`src/rtl/comparator_bist_if.sv`:
```
// Comparator-side bus of the BIST: operands out, one-hot magnitude response back.
// The BIST end uses the master modport, the comparator under test the slave modport.
interface comparator_bist_if #(
  parameter int WIDTH = 4
);
  logic [WIDTH-1:0] a;
  logic [WIDTH-1:0] b;
  logic             a_greater;
  logic             a_equal;
  logic             a_less;

  modport master (
    output a, b,
    input  a_greater, a_equal, a_less
  );

  modport slave (
    input  a, b,
    output a_greater, a_equal, a_less
  );
endinterface

```
`src/rtl/comparator_bist.sv`:
```
// Exhaustive sweep BIST for a magnitude comparator: drives every (a, b) pair,
// checks the one-hot response after HOLD cycles and records errors and the first failing pair.
module comparator_bist #(
  parameter int WIDTH = 4,
  parameter int HOLD  = 1
) (
  input  logic                 clk,
  input  logic                 rst,
  input  logic                 start,
  comparator_bist_if.master    cmp,
  output logic                 busy,
  output logic                 done,
  output logic                 pass,
  output logic [2*WIDTH:0]     err_count,
  output logic                 fail_valid,
  output logic [WIDTH-1:0]     fail_a,
  output logic [WIDTH-1:0]     fail_b
);

  localparam int              IW        = 2 * WIDTH;
  localparam logic [3:0]      HOLD_LAST = 4'(HOLD - 1);

  typedef enum logic [1:0] {IDLE, RUN, DONE} state_t;

  state_t          state_q, state_d;
  logic [IW-1:0]   idx;
  logic [3:0]      hold_cnt;
  logic [2:0]      exp_resp;
  logic [2:0]      act_resp;
  logic            check_now;
  logic            last_vec;
  logic            vec_fail;
  logic            launch;

  // Operands come straight from the index flops, so they are registered and
  // return to zero automatically when the index wraps after the last vector.
  assign cmp.a = idx[IW-1:WIDTH];
  assign cmp.b = idx[WIDTH-1:0];

  assign exp_resp  = {cmp.a > cmp.b, cmp.a == cmp.b, cmp.a < cmp.b};
  assign act_resp  = {cmp.a_greater, cmp.a_equal, cmp.a_less};
  assign check_now = (state_q == RUN) && (hold_cnt == HOLD_LAST);
  assign last_vec  = (idx == {IW{1'b1}});
  assign vec_fail  = (act_resp != exp_resp);
  assign launch    = (state_q != RUN) && start;

  assign busy = (state_q == RUN);
  assign done = (state_q == DONE);
  assign pass = done && (err_count == '0);

  always_ff @(posedge clk or posedge rst) begin
    if (rst) state_q <= IDLE;
    else     state_q <= state_d;
  end

  // NOTE: every combinational output gets a default first so no path infers a latch.
  always_comb begin
    state_d = state_q;
    unique case (state_q)
      IDLE, DONE: if (start)               state_d = RUN;
      RUN:        if (check_now && last_vec) state_d = DONE;
      default:                             state_d = IDLE;
    endcase
  end

  // NOTE: sequential state uses non-blocking assignments so all flops update from pre-edge values.
  always_ff @(posedge clk or posedge rst) begin
    if (rst) begin
      idx        <= '0;
      hold_cnt   <= '0;
      err_count  <= '0;
      fail_valid <= 1'b0;
      fail_a     <= '0;
      fail_b     <= '0;
    end else if (launch) begin
      idx        <= '0;
      hold_cnt   <= '0;
      err_count  <= '0;
      fail_valid <= 1'b0;
      fail_a     <= '0;
      fail_b     <= '0;
    end else if (check_now) begin
      idx      <= idx + IW'(1);
      hold_cnt <= '0;
      if (vec_fail) begin
        err_count <= err_count + (IW + 1)'(1);
        if (!fail_valid) begin
          fail_valid <= 1'b1;
          fail_a     <= cmp.a;
          fail_b     <= cmp.b;
        end
      end
    end else if (state_q == RUN) begin
      hold_cnt <= hold_cnt + 4'd1;
    end
  end

endmodule

```
`src/flat_wrapper.sv`:
```
// flat-port wrapper written by rule: the top's interface ports become plain ports
module comparator_bist_flat 
#(
  parameter int WIDTH = 4,
  parameter int HOLD  = 1
)
  (clk, rst, start, busy, done, pass, err_count, fail_valid, fail_a, fail_b, cmp_a, cmp_b, cmp_a_greater, cmp_a_equal, cmp_a_less);
  comparator_bist_if #(.WIDTH(WIDTH)) cmp_i ();
  input  logic clk;
  input  logic rst;
  input  logic start;
  output logic busy;
  output logic done;
  output logic pass;
  output logic [2*WIDTH:0] err_count;
  output logic fail_valid;
  output logic [WIDTH-1:0] fail_a;
  output logic [WIDTH-1:0] fail_b;
  output wire logic [$bits(cmp_i.a)-1:0] cmp_a;
  output wire logic [$bits(cmp_i.b)-1:0] cmp_b;
  input wire logic [$bits(cmp_i.a_greater)-1:0] cmp_a_greater;
  input wire logic [$bits(cmp_i.a_equal)-1:0] cmp_a_equal;
  input wire logic [$bits(cmp_i.a_less)-1:0] cmp_a_less;
  assign cmp_a = cmp_i.a;
  assign cmp_b = cmp_i.b;
  assign cmp_i.a_greater = cmp_a_greater;
  assign cmp_i.a_equal = cmp_a_equal;
  assign cmp_i.a_less = cmp_a_less;
  comparator_bist #(.WIDTH(WIDTH), .HOLD(HOLD)) u_core (.clk(clk), .rst(rst), .start(start), .cmp(cmp_i), .busy(busy), .done(done), .pass(pass), .err_count(err_count), .fail_valid(fail_valid), .fail_a(fail_a), .fail_b(fail_b));
endmodule
```
`config.mk`:
```
export PLATFORM = asap7
export DESIGN_NAME = comparator_bist_flat
export DESIGN_NICKNAME = d
export VERILOG_FILES = /design/src/rtl/comparator_bist_if.sv /design/src/rtl/comparator_bist.sv /design/src/flat_wrapper.sv
export SDC_FILE = /design/constraint.sdc
export NUM_CORES = 1
export LEC_CHECK = 0
export BUFFER_PORTS_ARGS = -buffer_cell BUFx3_ASAP7_75t_R
export CAP_MARGIN = 25
export CORE_UTILIZATION = 30
export CORNER = BC
export DETAILED_ROUTE_END_ITERATION = 10
export RECOVER_POWER = 25
export SYNTH_ARGS = -nofsm -noshare
export SYNTH_HDL_FRONTEND = slang
export SYNTH_SLANG_ARGS = --single-unit
```
`constraint.sdc`:
```
# times in ps, capacitances in fF
create_clock -name clk -period 230 [get_ports clk]
set_input_delay 23 -clock clk [delete_from_list [all_inputs] [get_ports clk]]
set_output_delay 23 -clock clk [all_outputs]
set_load 5 [all_outputs]
```
# Word-level counts from Yosys, hierarchy flattened
# Index checks and enable logic that the tools add are counted.
# totals
register_bits	32
in_bits	6
word_cells	57
# op_classes
addsub	3
n_lt_le_gt_ge	2
n_eq_ne	9
n_mux	22
reduce_logical	14
# ops
op	n
$mux W4	11
$mux W9	3
$mux W8	2
$add A9 B1 Y9 const B	1
$logic_not A9 Y1	1
$add A8 B1 Y8 const B	1
$eq A8 B8 Y1 const B	1
$add A4 B1 Y4 const B	1
$eq A4 B4 Y1	1
$gt A4 B4 Y1	1
$logic_and A1 B1 Y1	4
$logic_not A4 Y1	1
$lt A4 B4 Y1	1
$mux W2	2
$ne A2 B1 Y1 const B	2
$ne A2 B2 Y1 const B	2
$pmux W2 S2	1
$reduce_and A2 Y1	2
$reduce_bool A2 Y1	2
$mux W1	3
$ne A3 B3 Y1	1
$reduce_and A3 Y1	1
$reduce_bool A3 Y1	1
$eq A2 B1 Y1 const B	1
other kinds (3)	3

# Depth between registers and ports, before layout
# Gate-level depths: netlist of run 1.
# depth
depth_word	5
depth_mapped	9

# Least setup slack after synthesis of run 1
# Ideal clock, no wire load.
# synth_path
path_kind	register to register
start	register u_core.idx[7]
end	register u_core.err_count[8]
setup_time_ps	14.9
arrival_ps	241.4
required_ps	215.1
slack_ps	-26.3
path_stages_with_launch	9
path_buffers	1
cell_sequence	DFFASRHQNx1 -> INVx2 -> AND2x4 -> OR5x1 -> XOR2x2 -> AND4x2 -> BUFx2 -> AO221x1 -> AO22x1
# synth_between
elab_chain_cells	4
word_cells_on_any_way	6
# synth_lines
item	line	rtl
start, declared	comparator_bist.sv:26	logic [IW-1:0] idx;
start signal, assigned	comparator_bist.sv:83	idx <= idx + IW'(1);
$lt A4 B4 Y1, or another cell as far along	comparator_bist.sv:40	assign exp_resp = {cmp.a > cmp.b, cmp.a == cmp.b, cmp.a < cmp.b};
$ne A3 B3 Y1 *	comparator_bist.sv:44	assign vec_fail = (act_resp != exp_resp);
$reduce_bool A2 Y1 (no source line) *	-	
$reduce_and A2 Y1 (no source line) *	-	
end signal, assigned	comparator_bist.sv:86	err_count <= err_count + (IW + 1)'(1);
end, declared	comparator_bist.sv:14	output logic [2*WIDTH:0] err_count,
# Every way passes the cells marked *; elsewhere a longest branch is shown, timed or not.
# A chain may end at the register's enable or synchronous reset.

# Worst setup path after layout of run 1
# layout_path
start	register u_core.idx[0]
end	register u_core.err_count[7]
# The elaborated chain is that of the path after synthesis.

==> flow_summary_export.csv, run 1 <==
group,metric,value,unit
drt,ant_nets,0,
placement,hpwlAfterDp,475,µm
logic_synthesis,synth.top_cells.by_area,"DFFASRHQNx1 (42%), AO32x1 (5.3%), AO21x1 (4.9%)",
cts,path_clk_slew,23,ps
layout,fin_nets,308,
timing,finalCritPeriodShare,1.01,
critical_path,crit_start,"u_core.idx[0]",
outcome,outcome,"finished, violations left",
timing,final_max_slew_viol_count,0,
worst_hold_path,min-delay-start,"start",
timing,setup_tns,-7.07,ps
drt,dr.pass1.iters,4,
logic_synthesis,yosys_warnings,1,
logic_synthesis,synth.most_common_cell,"DFFASRHQNx1",
critical_path,endpoint_kind,"register",
logic_synthesis,synth_flop_cell,"DFFASRHQNx1",
placement,place.gp.congestion,0.521,
layout,num_antenna_cells,0,
global_route,grt_overflow,0,
layout,utilization,0.411,
global_route,grt_pass1_vias,2154,
logic_synthesis,syn_area_per_cell,0.136,µm²
critical_path,critPathLaunchType,"register",
floorplanning,io_pins,35,
cts,clock-sinks,32,
timing,rsz0062_at_grt,"yes",
drt,drc_errors,0,
placement,dpl_cell_area,36.5,µm²
logic_synthesis,synth_top_area_share,0.423,
logic_synthesis,netlist_instances,211,
cts,cts_tree,"built",
critical_path,reg2reg_slack,-2,ps
critical_path,crit_arrival,257,ps
timing,post-route-min-period,232,ps
placement,io_buffers,34,
critical_path,worst_ep_required_time,255,ps
timing,timing.fmax,4320,MHz
power,leakage,20.6,nW
floorplanning,num_rows,35,
drt,wl_per_cell,1.67,µm
drt,wl,624,µm
global_route,grt_max_degree,33,
floorplanning,die_w,11.8,µm
layout,fill_cells,485,
power,power_frac_clock,0.128,
logic_synthesis,synth_area_leader_cell,"DFFASRHQNx1",
logic_synthesis,synth_area,28.7,µm²
cts,htreeDepth,2,
cts,cts_buffer_depth,2,
timing,finalClockSkew,3.32,ps
logic_synthesis,yosysSeqAreaShare,0.423,
timing,setup-violations-final,8,
timing,hold_viol_final,0,
logic_synthesis,synth-async-reset-ratio,1.00,
critical_path,crit_chain,"BUFx3, INVx3, OA211x2, AO221x1, OAI21x1, AND4x2, BUFx6f, AO221x1, AO22x1",
critical_path,max_stage_delay,50,ps
floorplanning,dieArea,139,µm²
power,power_per_cell_area,27100,mW/mm²
logic_synthesis,synth_common_cells,"DFFASRHQNx1 (32), INVx1 (26), AO21x1 (16)",
critical_path,r2r-start,"u_core.idx[0]",
drt,detail_route.vias_per_cell,6.17,
power,internal-power,0.583,mW
cts,root_buffer,"BUFx2",
floorplanning,core-area,91.9,µm²
worst_hold_path,hold_path_class,"in -> reg",
run,drv_cap,0,
logic_synthesis,synth_cell_types,36,
critical_path,crit_type,"reg -> reg",
power,p_sw_frac,0.431,
critical_path,crit_top_cell,"AO221x1",
power,vdd_ir_drop_max,6.70,mV
layout,final_cell_area,37.7,µm²
layout,drive_above_1_share,0.347,
global_route,grt_util_all_layers,0.0560,
power,net-switching-power,0.442,mW
floorplanning,start_util,0.312,
layout,syn_to_final_growth,31.6,%
global_route,grt_pass1_wl,1.01,mm
outcome,violations,"negative setup slack",
power,seqPwrFrac,0.276,
timing,finalWorstSetupSlack,-1.69,ps
critical_path,cp_max_fo,6,
power,p_comb_frac,0.596,
drt,num_vias,2300,
floorplanning,dieHeight,11.8,µm
cts,worstSkewPairLatency,37,ps
drt,drt_iter0_markers,76,
timing,slew-limit-headroom,0.670,
cts,cts_buffers,5,
critical_path,slowest_stage,"DFFASRHQNx1",
logic_synthesis,ys_ff_latch,32,
timing,worst_pin_slew,106,ps
==> path summary, 6_finish.rpt <==
path | endpoint | depth (start not counted)
worst max-delay path | u_core.err_count[7] | 9
max in group asynchronous | u_core.fail_a[2] | 3
worst max register to register | u_core.err_count[7] | 9
worst min-delay path | u_core.state_q[0] | 3
worst min register to register | u_core.fail_a[0] | 2
min in group asynchronous | u_core.hold_cnt[3] | 3
==> cell usage in the layout (no fill, tap or decap), types with 2 or more instances in the layout <==
| master | count |
|---|---|
| AND4x1 | 4 |
| NOR2x1 | 8 |
| OAI21x1 | 4 |
| OAI22x1 | 2 |
| BUFx6f | 4 |
| INVx2 | 6 |
| AND3x1 | 15 |
| AO221x1 | 3 |
| AO21x1 | 15 |
| AND2x2 | 7 |
| OR3x1 | 12 |
| BUFx3 | 56 |
| NAND2x1 | 13 |
| INVx3 | 2 |
| BUFx2 | 10 |
| OR2x2 | 4 |
| OR4x1 | 2 |
| AOI211x1 | 3 |
| XNOR2x2 | 3 |
| INVx1 | 25 |
| AO22x1 | 8 |
| AO32x1 | 13 |
| TIEHIx1 | 32 |
| OA211x2 | 2 |
| OA21x2 | 2 |
| DFFASRHQNx1 | 32 |
| AOI21x1 | 3 |
==> area by class of cell <==
class	count	area, µm²	area share
inverter	34	1.68	0.0444
multi-input combinational	133	14.0	0.371
clock buffer	8	0.685	0.0182
tap	70	2.04	0.0541
timing repair buffer	64	5.82	0.154
tie	32	1.40	0.0371
sequential	32	12.1	0.321
==> what timing repair did <==
item | CTS | global route
pin swaps | 9 | 4
resized for setup | 4 | 1
gates cloned | 1 | 0
setup buffers | 2 | 1
hold buffers | 0 | 1
hold endpoints to repair | 0 | 1
endpoints found under the setup margin | 17 | 17
==> flip-flops by register name, indices dropped and copies added, names as in the netlist <==
signal / cells
u_core.idx: 8
u_core.hold_cnt: 4
u_core.state_q: 2
u_core.fail_valid: 1
u_core.err_count: 9
u_core.fail_a: 4
u_core.fail_b: 4
==> worst max-delay path: cells and delay by family (launching register included) <==
family / cells / cell delay, ps
buffers and inverters: 3 / 40
flip-flops: 1 / 50
AO/OA/AOI/OAI: 5 / 96
AND/OR/NAND/NOR: 1 / 33
==> per-layer routing <==
metal | global-route usage | vias up | wire length (µm)
M6 | 0 | 0 | 0
M1 | - | 887 | -
M2 | 0.129 | 1302 | 261
M5 | 0.0160 | 0 | 20
M7 | 0 | - | 0
M3 | 0.114 | 88 | 306
M4 | 0.0134 | 23 | 35
==> stage by stage <==
stage          power [mW]  std cells  hold WS (ps)  setup WS, ps
5_1_grt              1.06        373          11.2         -7.41
3_3_place_gp        0.863        360          42.7         -4.86
6_report             1.02        373          13.9         -1.69
3_5_place_dp        0.867        360          43.7         -6.18
4_1_cts              1.02        371         0.593         -3.11
2_1_floorplan       0.721        242          26.4         -18.5
==> kinds of logic (layout without fill, tap and decap cells) <==
family | count (synthesis) | in the layout | synth area share
AOI/OAI and AO/OA | 56 | 56 | 0.226
DFF | 32 | 32 | 0.423
other | 1 | 32 | 0.00153
buffers and inverters | 45 | 106 | 0.0905
xor gates and xnor gates | 5 | 5 | 0.0285
and+or+nand+nor | 72 | 72 | 0.230
==> power by group through the flow <==
stage | Sequential (mW) | Clock (mW) | Combinational [mW]
floorplan | 0.276 | 0 | 0.445
global placement | 0.290 | 0 | 0.574
detailed placement | 0.291 | 0 | 0.576
CTS | 0.282 | 0.134 | 0.607
global route | 0.286 | 0.140 | 0.635
finish | 0.282 | 0.131 | 0.611
Note: power is estimated with default switching activity, not from simulation.
==> inputs of run 2 (changes only) <==
--- a/config.mk
+++ b/config.mk
@@ -5,12 +5,13 @@
 export SDC_FILE = /design/constraint.sdc
 export NUM_CORES = 1
 export LEC_CHECK = 0
+export ABC_AREA = 1
 export BUFFER_PORTS_ARGS = -buffer_cell BUFx3_ASAP7_75t_R
 export CAP_MARGIN = 25
 export CORE_UTILIZATION = 30
 export CORNER = BC
 export DETAILED_ROUTE_END_ITERATION = 10
-export RECOVER_POWER = 25
+export SLEW_MARGIN = 40
 export SYNTH_ARGS = -nofsm -noshare
 export SYNTH_HDL_FRONTEND = slang
 export SYNTH_SLANG_ARGS = --single-unit
==> run 2 against run 1 <==
The run now ends clean. Setup slack improved by 12 ps. Wire length increased by 7.4%. First-iteration DRC count decreased by 16%. Sequential power rose by 43%. Hold slack worse by 12 ps. Combinational power increased by 90%. Via count up 6.0%. Cell count up 20%. Clock-buffer cell count decreased by 2. Critical path type unchanged. Highest routed layer unchanged.
==> flow_summary_export.csv, run 2 <==
group,metric,value,unit
placement,place.gp.congestion,0.557,
timing,finalWorstSetupSlack,9.89,ps
critical_path,crit_type,"reg -> reg",
floorplanning,num_rows,40,
critical_path,endpoint_kind,"register",
drt,drt_iter0_markers,64,
layout,drive_above_1_share,0.274,
critical_path,cp_max_fo,9,
logic_synthesis,synth_area,35.5,µm²
cts,worstSkewPairLatency,42,ps
logic_synthesis,synth.top_cells.by_area,"DFFASRHQNx1 (34%), NAND2x1 (20%), NOR2x1 (9.1%)",
timing,post-route-min-period,220,ps
floorplanning,start_util,0.303,
logic_synthesis,yosysSeqAreaShare,0.342,
global_route,grt_pass1_vias,2378,
drt,drc_errors,0,
floorplanning,dieHeight,12.9,µm
cts,path_clk_slew,18,ps
global_route,grt_pass1_wl,1.09,mm
logic_synthesis,synth_xor_xnor_area_share,0.0747,
drt,dr.pass1.iters,2,
logic_synthesis,synth_comb_area_leader,"simple AND/OR/NAND/NOR gates",
drt,detail_route.vias_per_cell,5.43,
logic_synthesis,netlist_instances,281,
layout,regMostFlops,"u_core.err_count",
timing,slew-limit-headroom,0.757,
critical_path,critPathLaunchType,"register",
timing,worst_pin_slew,77.6,ps
critical_path,max_stage_delay,59,ps
layout,final_cells,449,
outcome,outcome,"finished clean",
worst_hold_path,hold_path_class,"in -> async",
drt,wl,670,µm
global_route,grt_max_degree,33,
timing,setup-violations-final,0,
drt,wl_per_cell,1.49,µm
placement,hpwlAfterDp,515,µm
global_route,grt.m3_usage,0.110,
power,vdd_ir_drop_max,9.80,mV
run,drv_cap,0,
cts,clock-sinks,32,
layout,syn_to_final_growth,24.7,%
logic_synthesis,synth.most_common_cell,"NAND2x1",
global_route,grt_util_all_layers,0.0517,
logic_synthesis,synth-async-reset-ratio,1.00,
cts,root_buffer,"BUFx4",
timing,rsz0062_at_grt,"no",
logic_synthesis,synth_flop_cell,"DFFASRHQNx1",
critical_path,crit_chain,"XOR2x2, NOR2x2, NAND2x2, AOI21x1, NAND2x1, NOR2x2, AOI21x1, BUFx6f, NAND2x1, NAND2x1",
global_route,top_usage_layer,"M2",
logic_synthesis,synth_common_cells,"NAND2x1 (80), NOR2x1 (37), INVx1 (34)",
cts,cts_buffer_depth,2,
layout,final_common_cell,"NAND2x1",
critical_path,slowest_stage,"DFFASRHQNx1",
layout,reg.largest.list,"u_core.err_count: 9 flops, u_core.idx: 8 flops",
logic_synthesis,syn_area_per_cell,0.126,µm²
drt,num_vias,2437,
cts,cts_resized,0,
layout,layout_common_cells,"NAND2x1 (80), BUFx3 (52), NOR2x1 (37), INVx1 (34)",
logic_synthesis,synth_compound_area_frac,0.103,
critical_path,crit_top_cell,"NAND2x1",
timing,hold_viol_final,0,
cts,htreeDepth,2,
logic_synthesis,synth_cell_types,30,
layout,fin_nets,374,
logic_synthesis,synth_area_leader_cell,"DFFASRHQNx1",
timing,timing.fmax,4540,MHz
floorplanning,io_pins,35,
logic_synthesis,yosys.area_share.simple,0.378,
layout,largest_reg_flops,9,
cts,cts_buffers,5,
logic_synthesis,synthAdderAreaFrac,0,
placement,dp_cells,433,
logic_synthesis,yosys_warnings,1,
floorplanning,die_w,12.9,µm
floorplanning,core-area,117,µm²
timing,holdWs,2.21,ps
global_route,grt_overflow,0,
power,power_per_cell_area,39100,mW/mm²
logic_synthesis,synth_top_area_share,0.342,
logic_synthesis,ys_ff_latch,32,
power,leakage,25.5,nW
critical_path,crit_arrival,249,ps
layout,num_antenna_cells,0,
floorplanning,dieArea,166,µm²
critical_path,worst_ep_required_time,259,ps
timing,setup_tns,0,ps
timing,final_max_slew_viol_count,0,
global_route,use_m4,0.0155,
timing,finalCritPeriodShare,0.957,
placement,io_buffers,34,
drt,ant_nets,0,
placement,pre_cts_ws,-0.626,ps
critical_path,worst-path-buf-inv,1,
critical_path,critical_path.top_delay_family,"simple AND/OR/NAND/NOR gates",
global_route,grtUsagem2,0.112,
timing,finalClockSkew,2.17,ps
cts,cts_tree,"built",
## run 2: cell types whose count changed in the layout (fill, tap and decap cells not counted), moves of 8 or more
cell     previous run  this run
NAND2x1            13        80
AO21x1             15         6
NOR2x1              8        37
OR3x1              12         0
AO32x1             13         2
AO22x1              8         0
BUFx2              10         1
INVx1              25        34
## run 2: repair_timing
action	4_1_cts	5_1_grt
hold buffers	1	0
endpoints found under the hold margin	1	0
pin swaps	0	2
setup buffers	4	3
endpoints found under the setup margin	8	8
## run 2: path summary, 6_finish.rpt
path	startpoint	end	slack [ps]	cells past startpoint
hold reg to reg	u_core.fail_valid	u_core.fail_valid	45	1
hold / removal	rst	u_core.fail_b[1]	2	3
max in group asynchronous	rst	u_core.hold_cnt[1]	208	3
min in group clk	start	u_core.hold_cnt[1]	12	4
setup / recovery	u_core.idx[4]	u_core.err_count[8]	10	10
setup reg to reg	u_core.idx[4]	u_core.err_count[8]	10	10
## run 2: per-stage QoR
stage | utilization | total power, mW | instance area [µm²]
3_5_place_dp | 0.363 | 1.55 | 42.5
4_1_cts | 0.375 | 1.74 | 43.9
2_1_floorplan | - | 1.36 | 36.9
3_3_place_gp | 0.363 | 1.54 | 42.5
6_report | 0.378 | 1.73 | 44.3
5_1_grt | 0.378 | 1.80 | 44.3
## run 2: cell type report
| class | instances | area [µm²] |
|---|---|---|
| timing repair buffer | 59 | 5.50 |
| multi-input combinational | 193 | 19.8 |
| sequential | 32 | 12.1 |
| fill | 614 | 72.9 |
| clock buffer | 6 | 0.744 |
| tie | 32 | 1.40 |
| clock inverter | 2 | 0.160 |
| inverter | 45 | 2.26 |
| tap | 80 | 2.33 |
## run 2: logic make-up after synthesis
kind of cell | count (synthesis)
AO/OA/AOI/OAI | 33
XOR/XNOR | 16
other | 1
flip-flops | 32
buffers and inverters | 55
AND/OR/NAND/NOR | 144
## run 2: where the power goes
part | switching, mW | total [mW] | internal, mW
Clock | 0.0850 | 0.171 | 0.0862
Combinational | 0.661 | 1.16 | 0.498
Sequential | 0.0819 | 0.403 | 0.321
## run 2: metal layers
layer,share of wire,routed length (µm)
M7,0,0
M5,0.019,13
M6,0,0
M2,0.41,275
M3,0.51,339
M4,0.063,42
## run 2: worst reg2reg max path, delay by kind of cell, from the launching register on
family                 cells  stage delay [ps]
AND/OR/NAND/NOR            6               71
flip-flops                 1               59
XOR/XNOR                   1               37
buffers and inverters      1               18
AO/OA/AOI/OAI              2               22
==> inputs of run 3 (changes only) <==
--- a/config.mk
+++ b/config.mk
@@ -10,8 +10,8 @@
 export CAP_MARGIN = 25
 export CORE_UTILIZATION = 30
 export CORNER = BC
+export CTS_BUF_LIST = BUFx4_ASAP7_75t_R BUFx8_ASAP7_75t_R
 export DETAILED_ROUTE_END_ITERATION = 10
-export SLEW_MARGIN = 40
 export SYNTH_ARGS = -nofsm -noshare
 export SYNTH_HDL_FRONTEND = slang
 export SYNTH_SLANG_ARGS = --single-unit
==> run 3 against run 2 <==
Largest cell class unchanged. Sequential share of layout area up 0.063 points. Critical path depth up 2. Global-route usage about the same. Cell count unchanged. Combinational power about the same.
==> flow_summary_export.csv, run 3 (synthesized netlist as in run 2, its figures left out) <==
group,metric,value,unit
timing,timing.fmax,4590,MHz
floorplanning,dieArea,166,µm²
critical_path,cp_max_fo,9,
floorplanning,die_w,12.9,µm
outcome,outcome,"finished clean",
layout,regMostFlops,"u_core.err_count",
cts,cts_resized,0,
critical_path,crit_arrival,247,ps
drt,detail_route.vias_per_cell,5.39,
layout,largest_reg_flops,9,
worst_hold_path,hold_path_class,"in -> reg",
drt,ant_nets,0,
timing,setup-violations-final,0,
timing,final_max_slew_viol_count,0,
layout,fill_cells,618,
power,power_per_cell_area,38700,mW/mm²
timing,hold_viol_final,0,
layout,syn_to_final_growth,24.4,%
placement,io_buffers,34,
cts,cts_buffers,5,
global_route,grt_max_degree,33,
layout,reg.largest.list,"u_core.err_count: 9 flops, u_core.idx: 8 flops",
critical_path,r2r-start,"u_core.idx[3]",
timing,rsz0062_at_grt,"no",
drt,wl,668,µm
critical_path,endpoint_kind,"register",
placement,hpwlAfterDp,515,µm
drt,dr.pass1.iters,3,
power,leakage,25.5,nW
cts,path_clk_slew,18,ps
layout,final_common_cell,"NAND2x1",
timing,finalCritPeriodShare,0.948,
drt,drt_iter0_markers,48,
power,vdd_ir_drop_max,10.8,mV
placement,place.gp.congestion,0.557,
timing,slew-limit-headroom,0.750,
cts,clock-sinks,32,
worst_hold_path,min-delay-start,"start",
power,power,1.71,mW
floorplanning,start_util,0.303,
critical_path,crit_type,"reg -> reg",
critical_path,worst_ep_required_time,259,ps
cts,worstSkewPairLatency,42,ps
global_route,grt_pass1_vias,2369,
cts,cts_tree,"built",
critical_path,crit_start,"u_core.idx[3]",
timing,worst_pin_slew,79.9,ps
global_route,grt_util_all_layers,0.0514,
layout,layout_common_cells,"NAND2x1 (80), BUFx3 (52), NOR2x1 (37), INVx1 (34)",
layout,fin_nets,374,
drt,wl_per_cell,1.49,µm
cts,root_buffer,"BUFx4",
floorplanning,io_pins,35,
cts,cts_buffer_depth,2,
timing,post-route-min-period,218,ps
timing,finalClockSkew,2.12,ps
drt,num_vias,2421,
layout,drive_above_1_share,0.274,
drt,drc_errors,0,
timing,setup_tns,0,ps
floorplanning,dieHeight,12.9,µm
run,drv_cap,0,
critical_path,critPathLaunchType,"register",
global_route,grt_pass1_wl,1.09,mm
cts,htreeDepth,2,
global_route,grt_overflow,0,
floorplanning,core-area,117,µm²
floorplanning,num_rows,40,
layout,num_antenna_cells,0,
cts,hold_buffers,0,
[run 3: final cells by class]
class                   count  area, µm²  area share
tie cells                  32       1.40      0.0317
clock buffers               5      0.510      0.0115
flip-flops and latches     32       12.1       0.274
repair buffers             59       5.57       0.126
clock inverters             3      0.219     0.00495
multi-input cells         193       19.8       0.447
inverters                  45       2.26      0.0511
well taps                  80       2.33      0.0528
[run 3: path summary, 6_finish.rpt]
check / endpoint / cells past startpoint / slack, ps
max reg2reg: u_core.err_count[8] / 12 / 12
min: u_core.hold_cnt[1] / 3 / 1
min in group asynchronous: u_core.fail_b[1] / 3 / 2
max in group asynchronous: u_core.hold_cnt[1] / 3 / 206
min reg2reg: u_core.fail_valid / 1 / 45
max: u_core.err_count[8] / 12 / 12
[run 3: where the power goes]
| group | total (mW) | switching, mW | leakage, nW | internal (mW) |
|---|---|---|---|---|
| clock network | 0.143 | 0.0844 | 0.527 | 0.0585 |
| logic | 1.17 | 0.666 | 21.3 | 0.504 |
| registers | 0.398 | 0.0773 | 3.60 | 0.321 |
[run 3: layer usage]
metal / global-route usage / wire length [µm]
M6: 0 / 0
M2: 0.111 / 267
M5: 0.0122 / 11
M4: 0.0160 / 50
M3: 0.109 / 339
M7: 0 / 0
[run 3: timing repair]
action	in CTS	in global routing
setup buffers	4	4
endpoints found under the setup margin	8	8
pin swaps	0	2
[run 3: worst max-delay path, cell delays in order (launching register included)]
cell and delay, ps:
DFFASRHQNx1 40, BUFx3 23, XOR2x1 23, NOR2x2 12, NAND2x2 12, NOR2x2 10, INVx1 8, NAND2x1 14
NOR2x2 11, AOI21x1 12, BUFx6f 18, NAND2x1 9, NAND2x1 9
[run 3: through the flow]
| stage | area (µm²) | cells | hold slack, ps | util | worst slack [ps] |
|---|---|---|---|---|---|
| global placement | 42.5 | 433 | 43.6 | 0.363 | 2.51 |
| floorplan | 36.9 | 312 | 31.6 | - | 13.7 |
| CTS | 43.7 | 445 | 0.251 | 0.373 | 3.40 |
| finish | 44.2 | 449 | 0.979 | 0.377 | 12.0 |
| detailed placement | 42.5 | 433 | 43.9 | 0.363 | -0.626 |
| global route | 44.2 | 449 | 0.213 | 0.377 | 4.70 |
